===== src/rtl/rv_ctrl_pkg.sv =====
// Shared constants, enums and the decoded-control bundle for the
// multi-cycle RV64I control unit.
package rv_ctrl_pkg;

    localparam logic [6:0] OPC_LOAD   = 7'b0000011;
    localparam logic [6:0] OPC_OP_IMM = 7'b0010011;
    localparam logic [6:0] OPC_AUIPC  = 7'b0010111;
    localparam logic [6:0] OPC_IMM_32 = 7'b0011011;
    localparam logic [6:0] OPC_STORE  = 7'b0100011;
    localparam logic [6:0] OPC_OP     = 7'b0110011;
    localparam logic [6:0] OPC_LUI    = 7'b0110111;
    localparam logic [6:0] OPC_OP_32  = 7'b0111011;
    localparam logic [6:0] OPC_BRANCH = 7'b1100011;
    localparam logic [6:0] OPC_JALR   = 7'b1100111;
    localparam logic [6:0] OPC_JAL    = 7'b1101111;

    localparam int ALU_OP_BITS = 5;
    localparam int ALU_IMM_BIT = 5;

    typedef enum logic [4:0] {
        ALU_ADD    = 5'd0,
        ALU_SUB    = 5'd1,
        ALU_XOR    = 5'd2,
        ALU_OR     = 5'd3,
        ALU_AND    = 5'd4,
        ALU_SLL    = 5'd5,
        ALU_SRL    = 5'd6,
        ALU_SRA    = 5'd7,
        ALU_SLT    = 5'd8,
        ALU_SLTU   = 5'd9,
        ALU_MUL    = 5'd10,
        ALU_MULH   = 5'd11,
        ALU_MULHSU = 5'd12,
        ALU_MULHU  = 5'd13,
        ALU_DIV    = 5'd14,
        ALU_DIVU   = 5'd15,
        ALU_REM    = 5'd16,
        ALU_REMU   = 5'd17
    } alu_op_e;

    typedef enum logic [2:0] {
        S_FETCH     = 3'd0,
        S_DECODE    = 3'd1,
        S_EXECUTE   = 3'd2,
        S_MEM       = 3'd3,
        S_WRITEBACK = 3'd4,
        S_TRAP      = 3'd5
    } state_e;

    localparam logic [1:0] MW_BYTE   = 2'd0;
    localparam logic [1:0] MW_HALF   = 2'd1;
    localparam logic [1:0] MW_WORD   = 2'd2;
    localparam logic [1:0] MW_DOUBLE = 2'd3;

    typedef enum logic [2:0] {
        K_ALU    = 3'd0,
        K_LOAD   = 3'd1,
        K_STORE  = 3'd2,
        K_BRANCH = 3'd3,
        K_JUMP   = 3'd4,
        K_UPPER  = 3'd5
    } kind_e;

    typedef struct packed {
        kind_e      kind;
        alu_op_e    op;
        logic       use_imm;
        logic       word;
        logic       muldiv;
        logic       mem_sign;
        logic [1:0] mem_width;
    } ctrl_t;

    // alt selects sub/sra in the slots shared with add/srl
    function automatic alu_op_e alu_f3(input logic [2:0] f3, input logic alt);
        alu_op_e op;
        op = ALU_ADD;
        unique case (f3)
            3'd0: op = alt ? ALU_SUB : ALU_ADD;
            3'd1: op = ALU_SLL;
            3'd2: op = ALU_SLT;
            3'd3: op = ALU_SLTU;
            3'd4: op = ALU_XOR;
            3'd5: op = alt ? ALU_SRA : ALU_SRL;
            3'd6: op = ALU_OR;
            3'd7: op = ALU_AND;
            default: op = ALU_ADD;
        endcase
        return op;
    endfunction

endpackage


===== src/rtl/rv_decoder.sv =====
// Combinational IR -> control bundle decoder with illegal detection.
// RV_MULDIV_EN adds the M-extension encodings (otherwise they are illegal).
module rv_decoder
    import rv_ctrl_pkg::*;
#(
    parameter int REG_WIDTH = 64
) (
    input  logic [31:0] i_ir,
    output ctrl_t       o_ctrl,
    output logic        o_illegal
);

    localparam logic RV32 = (REG_WIDTH == 32);

    logic [6:0] w_opc;
    logic [2:0] w_f3;
    logic [6:0] w_f7;
    logic       w_unused;

    assign w_opc    = i_ir[6:0];
    assign w_f3     = i_ir[14:12];
    assign w_f7     = i_ir[31:25];
    assign w_unused = ^{i_ir[24:15], i_ir[11:7]};

    always_comb begin
        o_ctrl           = '0;
        o_ctrl.kind      = K_ALU;
        o_ctrl.op        = ALU_ADD;
        o_ctrl.mem_width = w_f3[1:0];
        o_ctrl.mem_sign  = w_f3[2];
        o_illegal        = 1'b0;
        unique case (w_opc)
            OPC_LOAD: begin
                o_ctrl.kind    = K_LOAD;
                o_ctrl.use_imm = 1'b1;
                o_illegal = (w_f3 == 3'd7) ||
                            (RV32 && ((w_f3[1:0] == MW_DOUBLE) ||
                                      (w_f3 == 3'd6)));
            end
            OPC_STORE: begin
                o_ctrl.kind    = K_STORE;
                o_ctrl.use_imm = 1'b1;
                o_illegal = (w_f3 > 3'd3) ||
                            (RV32 && (w_f3 == 3'd3));
            end
            OPC_OP_IMM, OPC_IMM_32: begin
                o_ctrl.use_imm = 1'b1;
                o_ctrl.word    = (w_opc == OPC_IMM_32);
                o_ctrl.op      = alu_f3(w_f3, (w_f3 == 3'd5) & i_ir[30]);
                o_illegal = RV32 && (o_ctrl.word ||
                            (((w_f3 == 3'd1) || (w_f3 == 3'd5)) && i_ir[25]));
            end
            OPC_OP, OPC_OP_32: begin
                o_ctrl.word = (w_opc == OPC_OP_32);
                if (w_f7 == 7'b0000000) begin
                    o_ctrl.op = alu_f3(w_f3, 1'b0);
                end else if ((w_f7 == 7'b0100000) &&
                             ((w_f3 == 3'd0) || (w_f3 == 3'd5))) begin
                    o_ctrl.op = alu_f3(w_f3, 1'b1);
`ifdef RV_MULDIV_EN
                end else if (w_f7 == 7'b0000001) begin
                    o_ctrl.op     = alu_op_e'(5'd10 + {2'b00, w_f3});
                    o_ctrl.muldiv = 1'b1;
`endif
                end else begin
                    o_illegal = 1'b1;
                end
                if (RV32 && o_ctrl.word) begin
                    o_illegal = 1'b1;
                end
            end
            OPC_BRANCH: begin
                o_ctrl.kind = K_BRANCH;
                o_ctrl.op   = ALU_SUB;
            end
            OPC_JAL, OPC_JALR: begin
                o_ctrl.kind    = K_JUMP;
                o_ctrl.use_imm = 1'b1;
            end
            OPC_LUI, OPC_AUIPC: begin
                o_ctrl.kind    = K_UPPER;
                o_ctrl.use_imm = 1'b1;
            end
            default: o_illegal = 1'b1;
        endcase
    end

endmodule


===== src/rtl/multicycle_control_unit.sv =====
// Multi-cycle RV64I control FSM: FETCH/DECODE/EXECUTE/MEM/WRITEBACK/TRAP.
// RV_MULDIV_EN adds the mul_done port and the M-extension EXECUTE stall.
module multicycle_control_unit
    import rv_ctrl_pkg::*;
#(
    parameter int REG_WIDTH     = 64,
    parameter int ALU_CTRL_BITS = ALU_IMM_BIT + 1
) (
    input  logic                     clk,
    input  logic                     rst,
    input  logic                     instr_valid,
    input  logic [31:0]              instruction,
    output logic                     instr_ready,
    input  logic                     mem_ready,
`ifdef RV_MULDIV_EN
    input  logic                     mul_done,
`endif
    output logic [ALU_CTRL_BITS-1:0] ALUCtrl,
    output logic                     alu_word,
    output logic                     branch,
    output logic                     MemRead,
    output logic                     MemWrite,
    output logic                     MemSign,
    output logic [1:0]               MemWidth,
    output logic                     MemtoReg,
    output logic                     RegWrite,
    output logic                     PCWrite,
    output logic                     IRWrite,
    output logic                     illegal,
    output logic [2:0]               state
);

    if (ALU_CTRL_BITS < 6) begin : g_bad_width
        $error("ALU_CTRL_BITS must be at least 6");
    end

    state_e                   r_state;
    state_e                   w_next;
    logic [31:0]              r_ir;
    ctrl_t                    r_ctrl;
    ctrl_t                    w_ctrl;
    logic                     w_dec_illegal;
    logic                     w_mul_done;
    logic                     w_stall;
    logic [ALU_CTRL_BITS-1:0] w_alu;

    rv_decoder #(
        .REG_WIDTH (REG_WIDTH)
    ) u_dec (
        .i_ir      (r_ir),
        .o_ctrl    (w_ctrl),
        .o_illegal (w_dec_illegal)
    );

`ifdef RV_MULDIV_EN
    assign w_mul_done = mul_done;
`else
    assign w_mul_done = 1'b1;
`endif

    assign w_stall = r_ctrl.muldiv & ~w_mul_done;
    assign state   = r_state;

    always_comb begin
        w_alu                    = '0;
        w_alu[ALU_OP_BITS-1:0]   = r_ctrl.op;
        w_alu[ALU_CTRL_BITS-1]   = r_ctrl.use_imm;
    end

    always_ff @(posedge clk) begin
        if (rst) begin
            r_state <= S_FETCH;
            r_ir    <= '0;
            r_ctrl  <= '0;
        end else begin
            r_state <= w_next;
            if (IRWrite) begin
                r_ir <= instruction;
            end
            if (r_state == S_DECODE) begin
                r_ctrl <= w_ctrl;
            end
        end
    end

    always_comb begin
        w_next      = r_state;
        instr_ready = 1'b0;
        IRWrite     = 1'b0;
        ALUCtrl     = '0;
        alu_word    = 1'b0;
        branch      = 1'b0;
        MemRead     = 1'b0;
        MemWrite    = 1'b0;
        MemSign     = 1'b0;
        MemWidth    = 2'd0;
        MemtoReg    = 1'b0;
        RegWrite    = 1'b0;
        PCWrite     = 1'b0;
        illegal     = 1'b0;
        unique case (r_state)
            S_FETCH: begin
                instr_ready = 1'b1;
                if (instr_valid) begin
                    IRWrite = 1'b1;
                    w_next  = S_DECODE;
                end
            end
            S_DECODE: begin
                w_next = w_dec_illegal ? S_TRAP : S_EXECUTE;
            end
            S_EXECUTE: begin
                ALUCtrl  = w_alu;
                alu_word = r_ctrl.word;
                unique case (r_ctrl.kind)
                    K_LOAD, K_STORE: w_next = S_MEM;
                    K_BRANCH: begin
                        branch  = 1'b1;
                        PCWrite = 1'b1;
                        w_next  = S_FETCH;
                    end
                    K_JUMP: begin
                        branch  = 1'b1;
                        PCWrite = 1'b1;
                        w_next  = S_WRITEBACK;
                    end
                    default: w_next = w_stall ? S_EXECUTE : S_WRITEBACK;
                endcase
            end
            S_MEM: begin
                MemRead  = (r_ctrl.kind == K_LOAD);
                MemWrite = (r_ctrl.kind == K_STORE);
                MemSign  = r_ctrl.mem_sign;
                MemWidth = r_ctrl.mem_width;
                if (mem_ready) begin
                    if (r_ctrl.kind == K_STORE) begin
                        PCWrite = 1'b1;
                        w_next  = S_FETCH;
                    end else begin
                        w_next  = S_WRITEBACK;
                    end
                end
            end
            S_WRITEBACK: begin
                RegWrite = 1'b1;
                MemtoReg = (r_ctrl.kind == K_LOAD);
                // jumps already pulsed PCWrite in EXECUTE
                PCWrite  = (r_ctrl.kind != K_JUMP);
                w_next   = S_FETCH;
            end
            S_TRAP: begin
                illegal = 1'b1;
            end
            default: w_next = S_FETCH;
        endcase
    end

endmodule


===== config.mk =====
export PLATFORM = asap7
export DESIGN_NAME = multicycle_control_unit
export DESIGN_NICKNAME = d
export VERILOG_FILES = /design/src/rtl/rv_ctrl_pkg.sv /design/src/rtl/rv_decoder.sv /design/src/rtl/multicycle_control_unit.sv
export SDC_FILE = /design/constraint.sdc
export NUM_CORES = 1
export LEC_CHECK = 0
export BUFFER_PORTS_ARGS = -buffer_cell BUFx3_ASAP7_75t_R
export CORE_MARGIN = 2
export CORE_UTILIZATION = 46
export CORNER = BC
export DETAILED_ROUTE_END_ITERATION = 10
export GPL_TIMING_DRIVEN = 1
export PLACE_DENSITY = 0.71
export SETUP_SLACK_MARGIN = 2.0
export SYNTH_ARGS = -nofsm -noshare
export SYNTH_HDL_FRONTEND = slang
export SYNTH_SLANG_ARGS = --single-unit
export TNS_END_PERCENT = 10

===== constraint.sdc =====
# times in ps, capacitances in fF
create_clock -name clk -period 448 [get_ports clk]
set_input_delay 67.2 -clock clk [delete_from_list [all_inputs] [get_ports clk]]
set_output_delay 67.2 -clock clk [all_outputs]
set_load 2 [all_outputs]

Yosys cells after proc, flatten, opt, wreduce, memory -nomap -nowiden
Memories as Yosys holds them, arrays and structs flattened. A register that Yosys moved wholly into a read port is not among the register bits.
Index checks and enable logic that the tools add are counted.
{ "word_totals": {"elab_cells": 97, "inputBits": 36, "register_bits": 48, "n_memories": 2, "rom_bits": 64, "output_inout_bits": 22} }
{ "op_classes": {"muxes": 39, "n_eq_ne": 31, "n_lt_le_gt_ge": 1, "bitwise_logic": 2, "reduce_logical": 14} }
{ "memory_table": {"columns": ["name", "words", "width", "read_ports", "rd_ports_with_merged_regs", "write_ports", "line_no", "rtl"], "rows": [
  ["(name not given)", 8, 4, 1, 1, 0, "rv_ctrl_pkg.sv:78", "unique case (f3)"],
  ["(name not given)", 8, 4, 1, 1, 0, "rv_ctrl_pkg.sv:78", null]
]} }
{ "op_table": {"columns": ["operator", "n"], "rows": [
  ["5-bit case mux with 8 select lines", 1],
  ["7-bit by 6-bit == test with 1-bit output, second input constant", 5],
  ["3-bit case mux with 5 select lines", 2],
  ["3-bit two-way mux", 8],
  ["3-bit == test, second input constant", 7],
  ["7-bit by 5-bit == test with 1-bit output, second input constant", 3],
  ["7-bit == test, second input constant", 3],
  ["1-bit two-way mux", 19],
  ["3-bit by 2-bit == test with 1-bit output, second input constant", 6],
  ["5-bit case mux with 3 select lines", 1],
  ["2-bit OR reduction", 6],
  ["5-bit two-way mux", 2],
  ["3-bit by 1-bit == test with 1-bit output, second input constant", 3],
  ["8-bit OR reduction", 1],
  ["7-bit by 2-bit == test with 1-bit output, second input constant", 1],
  ["7-bit zero test", 1],
  ["7-bit OR reduction", 1],
  ["3-bit zero test", 2],
  ["6-bit two-way mux", 1],
  ["3-bit case mux with 2 select lines", 1],
  ["2-bit inequality test, second input constant", 2],
  ["1-bit case mux with 4 select lines", 1],
  ["3-bit by 2-bit > comparator with 1-bit output, second input constant", 1],
  ["3-bit inequality test, second input constant", 1],
  ["8 further kinds", 8]
]} }

Longest topological paths before layout
Gate-level depths: netlist of run 1.
{ "logic_depth": {"depth_word": 8, "depth_mapped": 9, "mapped_depth_nobuf": 7} }

By module
A second synthesis of run 1 with hierarchy kept.
{ "unflattened": {"hier_cells": 305, "area_unflattened_um2": 37.033} }
{ "modules_own_cells": {"columns": ["mod", "area_per_inst_um2", "instances", "cells_each", "seq_area_each_um2"], "rows": [
  ["multicycle_control_unit", 31.420, 1, 243, 13.997],
  ["rv_decoder", 5.613, 1, 62, 0.000]
]} }

Least setup slack after synthesis of run 1
OpenSTA, ideal clock, no wires.
{ "synth_timing": {"kind": "register to output", "from": "register r_state[2], in the netlist state[2]", "to": "output PCWrite", "t_required_ps": 380.8, "stages_incl_launch_ff": 6, "arrival_time_ps": 159.0, "n_path_buf": 1, "setup_slack_ps": 221.8, "cell_sequence": "DFFHQNx1 INVx1 OR3x1 BUFx2 NOR2x1 OR3x1"} }
{ "synth_between": {"elab_chain_len": 2, "word_cells_on_any_way": 4, "cone_classes": "eq/ne: 3; mux: 1"} }
{ "synth_lines": {"columns": ["element", "line_no", "rtl"], "rows": [
  ["start, declared", "multicycle_control_unit.sv:37", "state_e r_state;"],
  ["start signal, assigned", "multicycle_control_unit.sv:76", "r_state <= w_next;"],
  ["3-bit == test / 3-bit by 2-bit == test with 1-bit output (equally long branches)", "multicycle_control_unit.sv:101", "unique case (r_state)"],
  ["1-bit case mux with 3 select lines (*)", "multicycle_control_unit.sv:101", null],
  ["end, declared", "multicycle_control_unit.sv:27", "output logic PCWrite,"]
]} }
Mark *: on every way between the ends. The rest lies on a longest branch, timed or not.

Worst setup path in the final report of run 1
{ "layout_timing": {"from": "register r_state[1], in the netlist state[1]", "to": "output IRWrite"} }
{ "layout_between": {"elab_chain_len": 2} }
{ "layout_lines": {"columns": ["element", "line_no", "rtl"], "rows": [
  ["3-bit zero test", "multicycle_control_unit.sv:101", null],
  ["1-bit two-way mux", "multicycle_control_unit.sv:101", null],
  ["end, declared", "multicycle_control_unit.sv:28", "output logic IRWrite,"]
]} }
No other way between the ends.

==> results.md, run 1 <==
- Status: completed
- GRT overflow: 0
- Design Power: 0.5932 mW
- TritonCTS Buffers: 5
- Initial DRT Pass Iterations: 2
- Switch share: 0.3853
- Setup Crit Path Kind: flip-flop to primary output
- TNS Setup: 0 ps
- WL/cell: 1.669 microns
- Gr usage total: 0.04587
- Internal power: 0.3646 mW
- Final setup viols: 0
- Clock sinks: 37
- Fmax achieved: 3.439 GHz
- Cell variety after synth: 30
- Ys async rst share: 0
- Detailed Route WL: 554 microns
- Cts-stage hold buffer count: 0
- CTS Buffer Depth: 2
- Clk pwr share: 0.105
- Critical path endpoint category: primary output
- Final period util: 0.6491
- H-Tree Depth: 2
- Pwr/cell area: 17330 mW/mm^2
- Hold Crit Class: flip-flop to flip-flop
- Post-DP HPWL: 434.5 microns
- Largest net degree at the start of global routing: 27
- Crit-path max FO: 26
- Cell area after synthesis: 29.95 sq um
- Post-CTS setup buffers: 0
- Dominant cells by area after synthesis: DFFHQNx1 36%, OA211x2 10%, NAND2x1 6.4%, OR3x1 4.7%, NOR2x1 4.4%
- Core Rows: 29
- Endpoints failing hold: 0
- Die Footprint: 145.6 sq um
- R2R Setup Slk: 198 ps
- CTS tree: built
- Register area share after synthesis: 0.3603
- Top_reg_cell synth: DFFHQNx1
- Resized Gates After CTS: 0
- Die height: 12.07 microns
- Core area: 62.58 sq um
- Least-Margin Pin Slew: 119.3 ps
- Final Slew Violations: 0
- FF+latch count, synth: 37
- Initial Util: 0.4786
- Cell taking the most area after synthesis: DFFHQNx1
- Arrival time worst endpoint: 224 ps
- Fraction of layout cells with a size suffix above 1: 0.3905
- Design area: 34.23 sq um
- Switching power: 0.2286 mW
- Via density: 6.494
- Placement Cell Area: 33.65 sq um
- Fin crit period: 290.8 ps
- Seq pwr share: 0.420
- Vias in the first global route: 1893
- Nets@finish: 309
- Leakage: 21.34 nW
- ANT nets after route: 0
- Combinational share of power: 0.475
- Crit start category: flip-flop
- Gpl congestion: 0.5281
- Io pins: 58
- Gate Count Post-Synth: 242
- Most instantiated cells after synthesis: 37 x DFFHQNx1, 26 x INVx1, 26 x OA211x2, 22 x NAND2x1, 16 x OR3x1
- Syn_nets: 278
- Post-synth top area share: 0.3603
- ANT cells: 0
- Clock latency on the worst-skew pair: 38 ps
- Layout area overhead: 14.31%
- Clock slew at reported path FFs: 23 ps
- Mean area per synthesized cell: 0.1237 sq um
- Clock skew: 3.199 ps
- PortBufs: 41
- Fillers: 363
- Worst VDD drop: 2.831 mV
- DR vias: 2156
- Top-count cell post-synth: DFFHQNx1
- Root Buffer: BUFx2
- CP required: 381 ps
- Initial drt markers: 43
- RSZ-0062 raised after global routing: false
- Max-cap viol count: 0
- Post-route DRC: 0
- Slew headroom: 0.6271
- Die X: 12.07 microns
- Synthesis warning total: 1
- Global-route wire length before repair: 902 microns
[worst max-delay path, stage by stage (launching register included)]
cell and delay, ps:
DFFHQNx1 56, AND3x1 38, NAND2x2 35, INVx4 26, BUFx3 20
[path summary, 6_finish.rpt]
| check | start | end | cells past startpoint |
|---|---|---|---|
| max reg2reg | state[0]$_SDFFE_PP0P_ | flip-flop | 7 |
| max | state[1]$_SDFFE_PP0P_ | IRWrite | 4 |
| min | flip-flop | r_ctrl[7]$_SDFFE_PP0P_ | 2 |
| min reg2reg | flip-flop | r_ctrl[7]$_SDFFE_PP0P_ | 2 |
[per-layer routing]
layer,vias to the layer above,GRT usage,wire length [microns]
M1,903,-,-
M2,1119,0.1022,237
M3,111,0.08482,248
M4,23,0.02375,48
M5,0,0.01330,20
M6,0,0,0
M7,-,0,0
[cell type report]
class / count / area, sq um / share of cell area
multi-input cells: 160 / 16.32 / 0.4766
flip-flops and latches: 37 / 10.79 / 0.3152
repair buffers: 41 / 3.587 / 0.1048
well taps: 58 / 1.691 / 0.04940
inverters: 27 / 1.225 / 0.03578
clock buffers: 8 / 0.5832 / 0.01704
tie cells: 1 / 0.04374 / 0.001278
[cell families (layout without fill, tap and decap cells)]
logic type | after synthesis | in the layout | synth area share
AO/OA/AOI/OAI | 61 | 61 | 0.2327
XOR/XNOR | 2 | 2 | 0.01071
buffers and inverters | 44 | 76 | 0.09348
flip-flops | 37 | 37 | 0.3603
other | 1 | 1 | 0.001461
AND/OR/NAND/NOR | 97 | 97 | 0.3014
[cell usage in the layout (no fill, tap or decap), drive strengths merged]
master	synthesis	routed
AOI211	2	2
AOI221	1	1
AND2	5	5
AND3	8	8
TIELO	1	1
INV	27	27
AO21	11	11
OA211	26	26
OR5	4	4
BUF	17	49
OR4	3	3
NOR2	15	15
AND4	11	11
AND5	1	1
OR3	16	16
XNOR2	2	2
DFFHQN	37	37
AO221	1	1
AOI21	5	5
NAND2	23	23
AO31	1	1
NAND3	1	1
OA21	12	12
OAI21	2	2
OR2	10	10
[power groups by stage]
stage               logic, mW  clock network, mW  registers, mW
finish                  0.282             0.0622          0.249
global route            0.296             0.0666          0.253
CTS                     0.283             0.0629          0.249
detailed placement      0.282                  0          0.255
global placement        0.281                  0          0.255
floorplan               0.276                  0          0.240
[metrics by stage]
step	util	instances	worst slack [ps]	hold WS, ps
2_1_floorplan	-	242	221.8	40.46
5_1_grt	0.5471	332	147.5	39.40
3_5_place_dp	0.5377	324	201.0	40.96
4_1_cts	0.5471	332	159.4	39.81
6_report	0.5471	332	157.2	39.20
3_3_place_gp	0.5377	324	201.7	41.05
No activity file was read; power rests on OpenSTA's default activity.
==> run 2: changes to the inputs <==
- clock period: 448 -> 305 ps (I/O delays scaled with it)
==> run 2 against run 1 <==
Effect of this change: sequential power is 47% higher; cell area is 0.43% higher; wire length is 0.36% higher; via count is 1.0% lower; global-route usage is 0.080 points higher; sequential share of layout area is 0.13 points lower; power is 47% higher; combinational power is 47% higher; highest routed layer unchanged; first-iteration DRC count is 67% higher.
==> results.md, run 2 (synthesis gave the netlist of run 1 again) <==
- Final Slew Violations: 0
- ANT cells: 0
- Crit-path max FO: 8
- Storage element area: 10.79 sq um
- Initial Util: 0.4786
- CTS tree: built
- Leakage: 21.50 nW
- TNS Setup: 0 ps
- PortBufs: 41
- Post-route DRC: 0
- Switch share: 0.3854
- Placed Instances: 326
- TritonCTS Buffers: 5
- Via density: 6.408
- GRT overflow: 0
- Hold Crit Class: primary input to flip-flop
- Seq pwr share: 0.420
- Fmax achieved: 3.760 GHz
- Gr usage total: 0.04667
- Crit-path max cell delay: 53 ps
- Slew headroom: 0.7194
- CP delay by family, top: simple AND/OR/NAND/NOR gates
- Switching power: 0.3361 mW
- Die height: 12.07 microns
- Cts-stage hold buffer count: 0
- Core area: 62.58 sq um
- Fraction of layout cells with a size suffix above 1: 0.3927
- Least-Margin Pin Slew: 89.80 ps
- Final setup viols: 0
- Max-cap viol count: 0
- Crit start category: flip-flop
- Fin crit period: 265.9 ps
- Critical path endpoint category: primary output
- Detailed Route WL: 556 microns
- Most common cell after layout, fill and taps aside: BUFx3
- Clk pwr share: 0.105
- Combinational share of power: 0.475
- Initial DRT Pass Iterations: 5
- Fin cells: 333
- Clock latency on the worst-skew pair: 38 ps
- Most used cell, CP: OR3x1
- Io pins: 58
- RSZ-0062 raised after global routing: false
- Initial drt markers: 72
- Clock sinks: 37
- Endpoints failing hold: 0
- ANT nets after route: 0
- Layout area overhead: 14.80%
- Status: completed
- Most frequent cells in the layout: 43 x BUFx3, 37 x DFFHQNx1, 26 x INVx1, 26 x OA211x2, 22 x NAND2x1
- Vias in the first global route: 1960
- H-Tree Depth: 2
- Resized Gates After CTS: 0
- DR vias: 2134
- Die X: 12.07 microns
- Worst VDD drop: 4.146 mV
- Pwr/cell area: 25370 mW/mm^2
- Post-DP HPWL: 440.9 microns
- Core Rows: 29
- Internal power: 0.5360 mW
- CTS Buffer Depth: 2
- Worst path bufs/invs: 2
- CP required: 259 ps
- R2R Setup Slk: 93 ps
- Root Buffer: BUFx2
- Global-route wire length before repair: 918 microns
- Fin worst setup slack: 39.07 ps
- Arrival time worst endpoint: 220 ps
- Critical-path cell list: INVx1 > OR3x1 > NOR2x1 > OR3x1 > BUFx3
- Die Footprint: 145.6 sq um
- Final period util: 0.8719
- Setup Crit Path Kind: flip-flop to primary output
- Crit path max-delay cell type: DFFHQNx1
- WHS: 18.68 ps
- Clock skew: 3.183 ps
- Clock slew at reported path FFs: 24 ps
- Fillers: 360
- WL/cell: 1.670 microns
- Place WS: 83.91 ps
- Area of the multi-input gates: 16.32 sq um
- Post-CTS setup buffers: 0
- Gpl congestion: 0.5398
- Nets@finish: 311
- Largest net degree at the start of global routing: 23
==> run 2: final timing paths <==
check,from,end,cells after the start
min,rst,r_ctrl[8]$_SDFFE_PP0P_,2
max,state[2]$_SDFFE_PP0P_,PCWrite,5
max reg2reg,state[1]$_SDFFE_PP0P_,flip-flop,7
min reg2reg,flip-flop,r_ctrl[8]$_SDFFE_PP0P_,2
==> run 2: layer usage <==
metal | vias to the layer above | wire length (microns) | track usage
M3 | 89 | 253 | 0.09037
M1 | 906 | - | -
M2 | 1116 | 231 | 0.09969
M6 | 0 | 0 | 0
M4 | 23 | 48 | 0.02213
M7 | - | 0 | 0
M5 | 0 | 22 | 0.01524
==> run 2: power groups by stage <==
stage	clock, mW	combinational, mW	sequential (mW)
floorplan	0	0.405	0.352
global placement	0	0.415	0.375
detailed placement	0	0.416	0.374
CTS	0.0929	0.417	0.366
global route	0.0981	0.435	0.372
finish	0.0913	0.414	0.366
==> run 2: final cells by class <==
type	instances	share of cell area
Sequential cell	37	0.3138
Tie cell	1	0.001272
Inverter	27	0.03562
Tap cell	58	0.04919
Multi-Input combinational cell	160	0.4746
Clock buffer	7	0.01612
Timing Repair Buffer	43	0.1094
==> run 2: worst reg2reg max path: cells and delay by family (launching register included) <==
kind / cells / stage delay, ps
flip-flops: 1 / 56
AO/OA/AOI/OAI: 2 / 37
buffers and inverters: 1 / 17
AND/OR/NAND/NOR: 4 / 93
==> run 2: through the flow <==
stage	util	total power [mW]	instance area, sq um
after global routing	0.5494	0.9055	34.38
after CTS	0.5494	0.8762	34.38
after detailed placement	0.5405	0.7906	33.83
final	0.5494	0.8722	34.38
after global placement	0.5405	0.7894	33.83
after floorplan	-	0.7573	29.95
